<file path="src/rtl/sparse_mask_combiner.sv">
// sparse_mask_combiner
//   Frames of IN_LEN multi-lane words come in and OUT_LEN words go out.
//   Output row k is the lane-wise combination (XOR, or add mod 2^LANE_W)
//   of every input word j whose mask bit (k*IN_LEN + j) is set. The mask is
//   captured on beat 0 and held for the rest of the frame. The block never
//   accepts input while it is emitting, so frames do not overlap.
// Ports
//   i_clock / i_reset_n           clock, async active-low reset
//   i_row_mask [OUT_LEN*IN_LEN]   sparse selection mask, sampled on beat 0
//   i_flush                       synchronous abort of the current frame
//   i_input_data/valid, o_input_ready     upstream stream (lane 0 in LSBs)
//   o_output_data/valid, i_output_ready   downstream stream

// Lane combiner: one LANE_W-wide slice of the accumulate operation.
module sparse_mask_combiner_lane #(
    parameter int LANE_W = 32,
    parameter int MODE   = 0
) (
    input  logic [LANE_W-1:0] a_i,
    input  logic [LANE_W-1:0] b_i,
    output logic [LANE_W-1:0] y_o
);
    generate
        if (MODE == 1) begin : g_add
            // Truncating add: carries never leave the lane.
            assign y_o = a_i + b_i;
        end else begin : g_xor
            assign y_o = a_i ^ b_i;
        end
    endgenerate
endmodule

module sparse_mask_combiner #(
    parameter int LANES   = 3,
    parameter int LANE_W  = 32,
    parameter int IN_LEN  = 11,
    parameter int OUT_LEN = 1,
    parameter int MODE    = 0
) (
    input  logic                        i_clock,
    input  logic                        i_reset_n,
    input  logic [OUT_LEN*IN_LEN-1:0]   i_row_mask,
    input  logic                        i_flush,
    input  logic [LANES*LANE_W-1:0]     i_input_data,
    input  logic                        i_input_valid,
    output logic                        o_input_ready,
    output logic [LANES*LANE_W-1:0]     o_output_data,
    output logic                        o_output_valid,
    input  logic                        i_output_ready
);
    localparam int ICW = $clog2(IN_LEN + 1);
    localparam int OCW = $clog2(OUT_LEN + 1);

    typedef enum logic {ACCUM, EMIT} state_t;

    state_t                                       state_q;
    logic [ICW-1:0]                               in_cnt_q;
    logic [OCW-1:0]                               out_cnt_q;
    logic [OUT_LEN*IN_LEN-1:0]                    mask_q;
    logic [OUT_LEN-1:0][LANES-1:0][LANE_W-1:0]    acc_q;
    logic [OUT_LEN-1:0][LANES-1:0][LANE_W-1:0]    acc_d;
    logic                                         in_rdy_q;
    logic                                         out_vld_q;

    logic [OUT_LEN*IN_LEN-1:0] cur_mask;
    logic [OUT_LEN-1:0]        hit;
    logic                      in_acc, out_acc, last_in, last_out;

    // Beat 0 uses the live mask; later beats use the copy latched on beat 0.
    assign cur_mask = (in_cnt_q == '0) ? i_row_mask : mask_q;
    assign in_acc   = i_input_valid && in_rdy_q;
    assign out_acc  = out_vld_q && i_output_ready;
    assign last_in  = (in_cnt_q == ICW'(IN_LEN - 1));
    assign last_out = (out_cnt_q == OCW'(OUT_LEN - 1));

    // Which rows take the current beat.
    always_comb begin
        hit = '0;
        for (int k = 0; k < OUT_LEN; k++)
            for (int j = 0; j < IN_LEN; j++)
                if (in_cnt_q == ICW'(j)) hit[k] = cur_mask[k*IN_LEN + j];
    end

    generate
        for (genvar gk = 0; gk < OUT_LEN; gk++) begin : g_row
            for (genvar gl = 0; gl < LANES; gl++) begin : g_lane
                sparse_mask_combiner_lane #(.LANE_W(LANE_W), .MODE(MODE)) u_lane (
                    .a_i (acc_q[gk][gl]),
                    .b_i (i_input_data[gl*LANE_W +: LANE_W]),
                    .y_o (acc_d[gk][gl])
                );
            end
        end
    endgenerate

    // Output word is a pure selection of registered accumulators.
    always_comb begin
        o_output_data = '0;
        for (int k = 0; k < OUT_LEN; k++)
            if (out_cnt_q == OCW'(k)) o_output_data = acc_q[k];
    end

    assign o_input_ready  = in_rdy_q;
    assign o_output_valid = out_vld_q;

    always_ff @(posedge i_clock or negedge i_reset_n) begin
        if (!i_reset_n) begin
            state_q   <= ACCUM;
            in_cnt_q  <= '0;
            out_cnt_q <= '0;
            mask_q    <= '0;
            acc_q     <= '0;
            in_rdy_q  <= 1'b0;
            out_vld_q <= 1'b0;
        end else if (i_flush) begin
            // Abort wins over any handshake on the same edge.
            state_q   <= ACCUM;
            in_cnt_q  <= '0;
            out_cnt_q <= '0;
            acc_q     <= '0;
            in_rdy_q  <= 1'b1;
            out_vld_q <= 1'b0;
        end else begin
            case (state_q)
                ACCUM: begin
                    in_rdy_q <= 1'b1;
                    if (in_acc) begin
                        if (in_cnt_q == '0) mask_q <= i_row_mask;
                        for (int k = 0; k < OUT_LEN; k++)
                            if (hit[k]) acc_q[k] <= acc_d[k];
                        if (last_in) begin
                            state_q   <= EMIT;
                            in_rdy_q  <= 1'b0;
                            out_vld_q <= 1'b1;
                            out_cnt_q <= '0;
                        end else begin
                            in_cnt_q <= in_cnt_q + ICW'(1);
                        end
                    end
                end
                EMIT: begin
                    if (out_acc) begin
                        if (last_out) begin
                            state_q   <= ACCUM;
                            acc_q     <= '0;
                            in_cnt_q  <= '0;
                            out_vld_q <= 1'b0;
                            in_rdy_q  <= 1'b1;
                        end else begin
                            out_cnt_q <= out_cnt_q + OCW'(1);
                        end
                    end
                end
                default: state_q <= ACCUM;
            endcase
        end
    end
endmodule

</file>
<file path="config.mk">
export PLATFORM = asap7
export DESIGN_NAME = sparse_mask_combiner
export DESIGN_NICKNAME = d
export VERILOG_FILES = /design/src/rtl/sparse_mask_combiner.sv
export SDC_FILE = /design/constraint.sdc
export NUM_CORES = 1
export LEC_CHECK = 0
export BUFFER_PORTS_ARGS = -buffer_cell BUFx4_ASAP7_75t_R
export CAP_MARGIN = 30
export CORE_MARGIN = 3
export CORE_UTILIZATION = 58
export CORNER = TC
export DETAILED_ROUTE_END_ITERATION = 10
export PLACE_DENSITY = 0.87
export SLEW_MARGIN = 20
export SYNTH_ARGS = -nofsm -noshare
export SYNTH_HDL_FRONTEND = slang
export SYNTH_SLANG_ARGS = --single-unit
</file>
<file path="constraint.sdc">
# times in ps, capacitances in fF
create_clock -name i_clock -period 820 [get_ports i_clock]
set_input_delay 82 -clock i_clock [delete_from_list [all_inputs] [get_ports i_clock]]
set_output_delay 82 -clock i_clock [all_outputs]
set_load 1 [all_outputs]
</file>
Yosys cells after proc, flatten, opt, wreduce, memory -nomap -nowiden
Cells that the tools add are included.
{ "totals": {"memories": 0, "latch_bits": 0, "romBits": 0, "ramBits": 0, "reg_bits": 115, "inputBits": 112} }
{ "classes": {"n_lt_le_gt_ge": 0, "n_mul": 0, "reduce_logical": 9, "n_mux": 49, "n_div": 0, "bitwise": 5, "n_addsub": 2, "shifts": 0, "eq_ne": 16} }
{ "ops": {"columns": ["operator", "n"], "rows": [
  ["96-bit two-way mux", 6],
  ["96-bit one-hot mux with 2 select lines", 1],
  ["32-bit XOR", 3],
  ["1-bit two-way mux", 31],
  ["4-bit two-way mux", 5],
  ["4-bit by 3-bit equality test with 1-bit output (second input constant)", 4],
  ["3-bit != test (second input constant)", 5],
  ["4-bit equality test (second input constant)", 3],
  ["4-bit AND reduction", 3],
  ["11-bit two-way mux", 1],
  ["4-bit by 2-bit equality test with 1-bit output (second input constant)", 2],
  ["1-bit one-hot mux with 2 select lines", 4],
  ["4-bit one-hot mux with 2 select lines", 1],
  ["3-bit AND reduction", 2],
  ["4-bit by 1-bit adder with 4-bit output (second input constant)", 1],
  ["4-bit by 1-bit equality test with 1-bit output (second input constant)", 1],
  ["4-bit zero test", 1],
  ["3-bit by 2-bit != test with 1-bit output (second input constant)", 1],
  ["1-bit logical AND", 2],
  ["1-bit inverter", 2],
  ["2-bit AND reduction", 1],
  ["1-bit adder (second input constant)", 1]
]} }

Longest topological paths before layout
Gate-level depths: netlist (run 1).
{ "logic_depth": {"ltp_word": 17, "ltp_mapped": 9} }

By module
Synthesis (run 1) repeated with hierarchy kept, for this count alone.
{ "hier_totals": {"cells_unflattened": 723, "hier_area_um2": 102.002} }
{ "by_module_without_submodules": {"columns": ["module", "area_per_inst_um2", "instances", "seq_area_each_um2", "cells_per_inst"], "rows": [
  ["sparse_mask_combiner", 85.206, 1, 42.836, 627],
  ["sparse_mask_combiner_lane", 5.599, 3, 0.000, 32]
]} }

Worst setup path before layout (run 1)
Ideal clock, no wire load.
{ "synth_timing": {"path_type": "reg-to-reg", "start": "reg in_cnt_q[2]", "end": "reg acc_q[10] (netlist bit)", "slack_ps": 497.4, "n_path_buf": 3, "path_stages_with_launch": 9, "arrival_time_ps": 294.2, "t_required_ps": 791.6, "path_cell_list": "DFFASRHQNx1 INVx1 AND5x1 OR5x1 OA31x2 BUFx3 BUFx12f BUFx12f OAI22x1"} }
{ "synth_via": {"elab_chain_cells": 15, "elab_cells_between_ends": 25} }
{ "synth_rtl": {"columns": ["item", "line", "text"], "rows": [
  ["start, declared", "57", "logic [ICW-1:0] in_cnt_q;"],
  ["start signal, assigned", "137", "in_cnt_q <= in_cnt_q + ICW'(1);"],
  ["4-bit zero test", "70, 81", null],
  ["11-bit two-way mux", null, null],
  ["1-bit two-way mux (10 in a row)", "81", "if (in_cnt_q == ICW'(j)) hit[k] = cur_mask[k*IN_LEN + j];"],
  ["1-bit two-way mux *", "81", null],
  ["3-bit != test (no source line) *", null, null],
  ["4-bit AND reduction (no source line) *", null, null],
  ["end signal, assigned by index", "130", "if (hit[k]) acc_q[k] <= acc_d[k];"],
  ["end, declared", "60", "logic [OUT_LEN-1:0][LANES-1:0][LANE_W-1:0] acc_q;"]
]} }
Mark *: on every way between the ends. The rest lies on a longest branch, timed or not.
A chain may end at the register's enable or synchronous reset.

Worst setup path after layout (run 1)
{ "layout_timing": {"start": "reg state_q", "end": "reg acc_q[31] (netlist bit)"} }
{ "layout_via": {"elab_chain_cells": 3, "elab_cells_between_ends": 8} }
{ "layout_rtl": {"columns": ["item", "line", "text"], "rows": [
  ["start, declared", "56", "state_t state_q;"],
  ["start signal, assigned", "108", "state_q <= ACCUM;"],
  ["start signal, assigned", "117", "state_q <= ACCUM;"],
  ["start signal, assigned", "132", "state_q <= EMIT;"],
  ["1-bit inverter (no source line)", null, null],
  ["3-bit != test (no source line) / 96-bit one-hot mux with 2 select lines (equally long branches)", null, null],
  ["4-bit AND reduction (no source line) / 96-bit two-way mux (equally long branches)", null, null]
]} }
Parallel ways exist; a longest one is shown, timed or not.

==> results of run 1 <==
## power by group through the flow
stage | sequential, W | combinational, W | clock [W]
floorplan | 0.000204 | 0.000152 | 0
global placement | 0.000208 | 0.000226 | 0
detailed placement | 0.000208 | 0.000231 | 0
CTS | 0.000206 | 0.000232 | 0.000205
global route | 0.000208 | 0.000240 | 0.000211
finish | 0.000206 | 0.000230 | 0.000204
## critical path, stage by stage, from the launching register on
cell         delay [ps]
DFFASRHQNx1          75
INVx1                21
AND3x1               33
NOR3x1               78
BUFx3                95
OR3x1                56
OAI22x1              16
## flip-flops by register name, summed over array words and instances, names as in the netlist
register and flops:
acc_q 96, mask_q 10, in_cnt_q 4, o_input_ready 1, o_output_valid 1, state_q 1
## layout make-up
cell class | count | area, um^2 | share of cell area
Clock buffer | 32 | 5.73 | 0.0444
Inverter | 114 | 5.00 | 0.0387
Multi-Input combinational cell | 356 | 44.6 | 0.346
Sequential cell | 113 | 42.8 | 0.332
Tap cell | 94 | 2.74 | 0.0212
Tie cell | 113 | 4.94 | 0.0383
Timing Repair Buffer | 220 | 23.3 | 0.180
## metrics by stage
stage | worst slack (ps) | cells | hold WS (ps)
after floorplan | 497 | 743 | 55.2
after global placement | 399 | 1006 | 59.2
after detailed placement | 397 | 1010 | 58.3
after CTS | 402 | 1042 | 15.1
after global routing | 372 | 1042 | 9.19
final | 383 | 1042 | 11.9
## cells by family after synthesis
logic type | after synthesis | synth area share
flops | 113 | 0.441
compound gates | 120 | 0.169
simple gates | 140 | 0.132
buf+inv | 161 | 0.0996
xor+xnor | 96 | 0.158
other cells | 1 | 0.000450
## final timing paths
check | to | cells after the start | slack (ps)
min in group i_clock | mask_q[6] | 2 | 30
max in group asynchronous | mask_q[6] | 4 | 636
max reg2reg | acc_q[31] | 6 | 383
min | acc_q[14] | 1 | 12
max | acc_q[31] | 6 | 383
min reg2reg | o_input_ready | 1 | 58
## placed cells by master (no fill, tap or decap), types with 4 or more instances in the layout
cell,count
OA21x2,4
BUFx8,6
INVx1,113
AND2x2,5
BUFx10,21
XOR2x2,96
NAND2x1,4
AND4x1,4
DFFASRHQNx1,113
OR3x1,98
AND3x1,13
AO21x1,15
BUFx2,4
OAI22x1,96
BUFx3,5
TIEHIx1,113
AND5x1,6
BUFx4,210
## metal layers
layer,vias up,track usage
M2,3811,0.145
M6,0,0
M3,549,0.165
M1,2605,-
M5,0,0.0525
M4,183,0.0469
M7,-,0
==> results.toml, run 1 <==
[cts]
worstSkewPairLatency_ps = 83
clockBufferDepth = 2
cts-resized-gates = 0
h-tree-depth = 4
cts_sinks = 113
clkTransAtPathRegs_ps = 14
cts_setup_buffers = 0
cts_tree = "done"
cts-buffers-inserted = 17
root_buffer = "BUFx4"
cts_hold_buf = 0

[global_route]
first_global_vias = 6696
grt.total_usage = 0.0829
grt_pass1_wl_mm = 3.77
overflow = 0
grt_max_degree = 98

[critical_path]
start_kind = "flip-flop"
endpoint_kind = "flip-flop"
path_class = "flip-flop to flip-flop"
critPathRequiredTime_ps = 875
crit_fanout = 76
timing.rr.start = "state_q"
worstPathArrival_ps = 492
critPathLaunch = "state_q"

[synth]
synth.ff_latch_count = 113
synth.area.top_cells = "DFFASRHQNx1, XOR2x2, OAI22x1"
synth_area_leader_cell = "DFFASRHQNx1"
synth-main-ff-cell = "DFFASRHQNx1"
synth_top_area_share = 0.441
synth_area_per_cell_um2 = 0.154
syn_inst = 631
async_flop_share = 1.00
seq_area_frac_synth = 0.441
syn-cell-area_um2 = 97.2
synth_warnings = 1
synthDistinctLibCells = 27
synth_common_cells = "DFFASRHQNx1, INVx1, OR3x1"

[pwr]
p_seq_frac = 0.322
switching_share = 0.300
powerDensity_mw_per_mm2 = 4960
power_w = 0.000640
combinationalPowerShare = 0.359
p_sw_w = 0.000192
internal_power_w = 0.000448
leakage_nw = 94.8
peakVddDrop_v = 0.00179
pwr-share-clk = 0.319

[cells_and_area]
final_cell_area_um2 = 129
nNetsFinal = 1047
antenna_cells = 0
fin_util = 0.789
drive_gt1_frac = 0.384
area_growth_pct = 32.9
nFillCells = 749

[job]
maxCapViolations = 0

[timing]
slew_headroom = 0.369
finalSetupTns_ps = 0
fin_skew_ps = 6.51
slew_viol_final = 0
fmax_ghz = 2.29
worstMarginPinSlew_ps = 202
period_needed_ps = 437
setup_viol = 0
finalCritPeriodShare = 0.532
final_hold_viol_count = 0
rsz0062_at_grt = "false"

[run_status]
status = "completed"

[placed_design]
hpwlAfterDp_mm = 1.90
port_buffers = 209
routabilityCongestion = 0.550
dpl_cell_area_um2 = 123

[drt]
wl_mm = 2.50
wl_m4_um = 331
via_per_inst = 6.86
wl_m2_um = 698
drtAntennaViolNets = 0
top_layer = "M5"
dr.pass1.iters = 4
drt_iter0_markers = 190
route.detailed.drc = 0
route.vias.total = 7148
wl_per_cell_um = 2.40
dr_wl_m3_mm = 1.21

[floorplan]
die_h_um = 18.9
coreArea_um2 = 164
die_x_um = 18.9
start_util = 0.594
ios = 210
fp-row-count = 47
die_area_um2 = 359

[min_path]
hp-class = "input pin to async pin"
Note: power is estimated with default switching activity, not from simulation.
==> run 2, diff against run 1 <==
- CORE_UTILIZATION: 58 -> 49
- PLACE_DENSITY: 0.87 -> 0.79
- clock period: 820 -> 370 ps (I/O delays scaled with it)
==> results.toml, run 2 (synthesis results as in run 1) <==
[placed_design]
placed_cells = 1020
preCtsSetupSlack_ps = 29.5
port_buffers = 209
hpwlAfterDp_mm = 1.89
dpl_cell_area_um2 = 123
routabilityCongestion = 0.539

[floorplan]
ios = 210
coreArea_um2 = 193
fp-row-count = 51
die_x_um = 20.1
die_h_um = 20.1
die_area_um2 = 403
start_util = 0.503

[min_path]
hp-class = "input pin to async pin"

[job]
maxCapViolations = 0

[cells_and_area]
antenna_cells = 0
largest_register = "acc_q"
largest_reg_flops = 96
final_cell_area_um2 = 130
multi_input_area_um2 = 44.6
top_regs = "acc_q (96), mask_q (10), in_cnt_q (4)"
register_area_um2 = 42.8
layoutNonFillerInstCount = 1068
final_common_cell = "BUFx4"
area_growth_pct = 33.6
nNetsFinal = 1066
final_cell_mix = "BUFx4, INVx1, DFFASRHQNx1, TIEHIx1, OR3x1"
drive_gt1_frac = 0.395
nFillCells = 992

[timing]
finalSetupTns_ps = 0
rsz0062_at_grt = "false"
period_needed_ps = 354
final_hold_viol_count = 0
slew_viol_final = 0
worstMarginPinSlew_ps = 255
slew_headroom = 0.203
fin_skew_ps = 6.36
fmax_ghz = 2.82
finalCritPeriodShare = 0.957
worst_slack_ps = 15.8
setup_viol = 0

[global_route]
grt_max_degree = 101
grt_pass1_wl_mm = 3.81
overflow = 0
first_global_vias = 6673
grt.total_usage = 0.0753

[critical_path]
slowest_delay_ps = 88
crit_fanout = 28
r2r_cells = 6
critPathLaunch = "in_cnt_q[1]"
critical-path-top-delay-family = "simple AND/OR/NAND/NOR gates"
start_kind = "flip-flop"
slowest_stage = "DFFASRHQNx1"
endpoint_kind = "flip-flop"
rrSetupSlack_ps = 16
path_class = "flip-flop to flip-flop"
crit_chain = "INVx1, AND5x1, OR5x1, OA31x2, BUFx6f, OAI22x1"
timing.rr.start = "in_cnt_q[1]"
cp.buffers_inverters = 2
r2r_end = "acc_q[0]"
worstPathArrival_ps = 410
worstSetupPathDepth = 6
critPathRequiredTime_ps = 426

[drt]
drtAntennaViolNets = 0
dr.pass1.iters = 4
wl_mm = 2.57
route.vias.total = 7280
drt_iter0_markers = 163
wl_per_cell_um = 2.41
route.detailed.drc = 0
via_per_inst = 6.82

[cts]
root_buffer = "BUFx4"
cts-resized-gates = 0
clockBufferDepth = 2
cts-buffers-inserted = 17
clkTransAtPathRegs_ps = 15
h-tree-depth = 4
cts_sinks = 113
worstSkewPairLatency_ps = 84
cts_tree = "done"

[pwr]
leakage_nw = 94.5
power_w = 0.00138
powerDensity_mw_per_mm2 = 10600
peakVddDrop_v = 0.00366

[run_status]
status = "completed"
==> run 2: final cells by class <==
cell class,count,share of cell area
Multi-Input combinational cell,356,0.344
Sequential cell,113,0.330
Timing Repair Buffer,239,0.187
Inverter,114,0.0385
Tie cell,113,0.0381
Clock buffer,24,0.0353
Tap cell,102,0.0229
Clock inverter,7,0.00427
==> run 2: power breakdown <==
part	switching [W]	internal, W	total, W
sequential	0.0000800	0.000376	0.000456
combinational	0.000200	0.000309	0.000509
clock	0.000154	0.000259	0.000414
total	0.000435	0.000944	0.00138
==> run 2: timing repair <==
item	4_1_cts	5_1_grt
endpoints found under the setup margin	0	0
setup buffers	0	0
hold buffers	16	1
hold endpoints to repair	57	1
==> run 2: worst max path at each step <==
stage                     end
floorplan           acc_q[10]
CTS                 acc_q[20]
global placement    acc_q[20]
finish               acc_q[0]
detailed placement  acc_q[20]
global route        acc_q[74]
==> run 2: stage by stage <==
stage | hold slack [ps] | utilization
5_1_grt | 0.875 | 0.671
6_report | 3.51 | 0.671
2_1_floorplan | 15.8 | -
4_1_cts | 0.170 | 0.671
3_3_place_gp | 58.6 | 0.639
3_5_place_dp | 61.3 | 0.639
==> run 2: layer usage <==
| layer | global-route usage | wire (um) | share of wire | up-vias |
|---|---|---|---|---|
| M1 | - | - | - | 2642 |
| M2 | 0.142 | 790 | 0.31 | 3932 |
| M3 | 0.134 | 1140 | 0.44 | 526 |
| M4 | 0.0401 | 325 | 0.13 | 178 |
| M5 | 0.0588 | 314 | 0.12 | 2 |
| M6 | 0 | 0 | 0 | 0 |
| M7 | 0 | 0 | 0 | - |
==> run 2: worst register-to-register path: stages, from the launching register on <==
cell         delay, ps
DFFASRHQNx1         88
INVx1               31
AND5x1              33
OR5x1               55
OA31x2              37
BUFx6f              31
OAI22x1             53
==> run 3, diff against run 2 <==
==> constraint.sdc (replaced) <==
# times in ps, capacitances in fF
create_clock -name i_clock -period 370 [get_ports i_clock]
set_input_delay 18.5 -clock i_clock [delete_from_list [all_inputs] [get_ports i_clock]]
set_output_delay 18.5 -clock i_clock [all_outputs]
set_load 1 [all_outputs]
==> results.toml, run 3 (synthesis results as in run 1) <==
[timing]
finalSetupTns_ps = -13.9
setup_viol = 10
fmax_ghz = 2.68
worstMarginPinSlew_ps = 286
fin_skew_ps = 5.14
slew_viol_final = 0
hold-worst-slack_ps = 4.27
final_hold_viol_count = 0
period_needed_ps = 373
worst_slack_ps = -3.21
slew_headroom = 0.105
finalCritPeriodShare = 1.01

[min_path]
holdCritStartpoint = "i_input_data[35]"
hp-class = "input pin to flip-flop"

[floorplan]
start_util = 0.503
die_area_um2 = 403
die_h_um = 20.1
ios = 210
fp-row-count = 51
coreArea_um2 = 193
die_x_um = 20.1

[critical_path]
critPathRequiredTime_ps = 425
endpoint_kind = "flip-flop"
critPathLaunch = "state_q"
worstPathArrival_ps = 428
start_kind = "flip-flop"
timing.rr.start = "state_q"
path_class = "flip-flop to flip-flop"
crit_fanout = 100

[run_status]
status = "finished, violations left"
violations = "setup timing"

[cells_and_area]
final_cell_area_um2 = 139
nNetsFinal = 1178
final_common_cell = "BUFx4"
final_cell_mix = "BUFx4, BUFx2, INVx1, DFFASRHQNx1, TIEHIx1"
largest_reg_flops = 96
top_regs = "acc_q (96), mask_q (10), in_cnt_q (4)"
antenna_cells = 0
drive_gt1_frac = 0.459
area_growth_pct = 42.6
largest_register = "acc_q"

[cts]
worstSkewPairLatency_ps = 82
h-tree-depth = 4
cts-buffers-inserted = 17
clkTransAtPathRegs_ps = 14
root_buffer = "BUFx4"
clockBufferDepth = 2
cts_sinks = 113
cts_tree = "done"

[pwr]
power_w = 0.00143
pwr-share-clk = 0.307
leakage_nw = 104
p_seq_frac = 0.318
peakVddDrop_v = 0.00358
internal_power_w = 0.000987
combinationalPowerShare = 0.374
powerDensity_mw_per_mm2 = 10300
switching_share = 0.310
p_sw_w = 0.000444

[global_route]
grt_max_degree = 101
grt.total_usage = 0.0774
grt_pass1_wl_mm = 3.99
overflow = 0
first_global_vias = 7259

[drt]
wl_per_cell_um = 2.24
drt_iter0_markers = 213
via_per_inst = 6.56
wl_mm = 2.65
drtAntennaViolNets = 0
route.vias.total = 7751
route.detailed.drc = 0
dr.pass1.iters = 4

[placed_design]
dpl_cell_area_um2 = 123
hpwlAfterDp_mm = 1.87
port_buffers = 209
routabilityCongestion = 0.550

[job]
maxCapViolations = 0
==> run 3: cell count changes in the layout (fill, tap and decap cells not counted) <==
cell    delta
BUFx10     +4
BUFx2    +108
BUFx3      +3
INVx3      -2
==> run 3: power by group through the flow <==
| stage | Combinational, W | Clock (W) | Sequential [W] |
|---|---|---|---|
| 6_report | 0.000536 | 0.000440 | 0.000456 |
| 5_1_grt | 0.000561 | 0.000456 | 0.000461 |
| 4_1_cts | 0.000536 | 0.000443 | 0.000456 |
| 3_5_place_dp | 0.000510 | 0 | 0.000462 |
| 3_3_place_gp | 0.000506 | 0 | 0.000461 |
| 2_1_floorplan | 0.000337 | 0 | 0.000451 |
==> run 3: what timing repair did <==
action                     CTS  global route
hold buffers               124             1
setup buffers                0             4
setup endpoints to repair    0            31
hold endpoints to repair   165             1
==> run 3: final timing paths <==
path	endpoint	slack (ps)	cells after the start
max	acc_q[60]	-3	6
min	acc_q[35]	4	5
max reg2reg	acc_q[60]	-3	6
min reg2reg	o_input_ready	59	1
max in group asynchronous	mask_q[8]	295	5
min in group asynchronous	acc_q[29]	10	5
==> run 3: metal layers <==
layer,track usage,wire (um),part of all wire
M6,0,0,0
M2,0.148,819,0.31
M5,0.0482,254,0.096
M7,0,0,0
M3,0.146,1230,0.46
M4,0.0402,344,0.13
==> run 3: final cells by class <==
class,instances,area [um^2]
Fill cell,892,54.7
Multi-Input combinational cell,356,44.6
Sequential cell,113,42.8
Timing Repair Buffer,351,32.7
Clock buffer,27,5.09
Inverter,114,5.00
Tie cell,113,4.94
Tap cell,102,2.97
Clock inverter,5,0.408
==> run 3: metrics by stage <==
stage | utilization | setup WS (ps) | std cells
final | 0.717 | -3.21 | 1181
after detailed placement | 0.639 | 40.2 | 1020
after CTS | 0.714 | 33.4 | 1176
after floorplan | - | 47.4 | 743
after global routing | 0.717 | -2.09 | 1181
after global placement | 0.639 | 41.5 | 1020
==> run 3: worst max-delay path: stages (launching register included) <==
cell         delay (ps)
DFFASRHQNx1          76
INVx1                21
AND3x1               33
NOR3x1               18
BUFx6f               28
OR3x1                67
OAI22x1              16
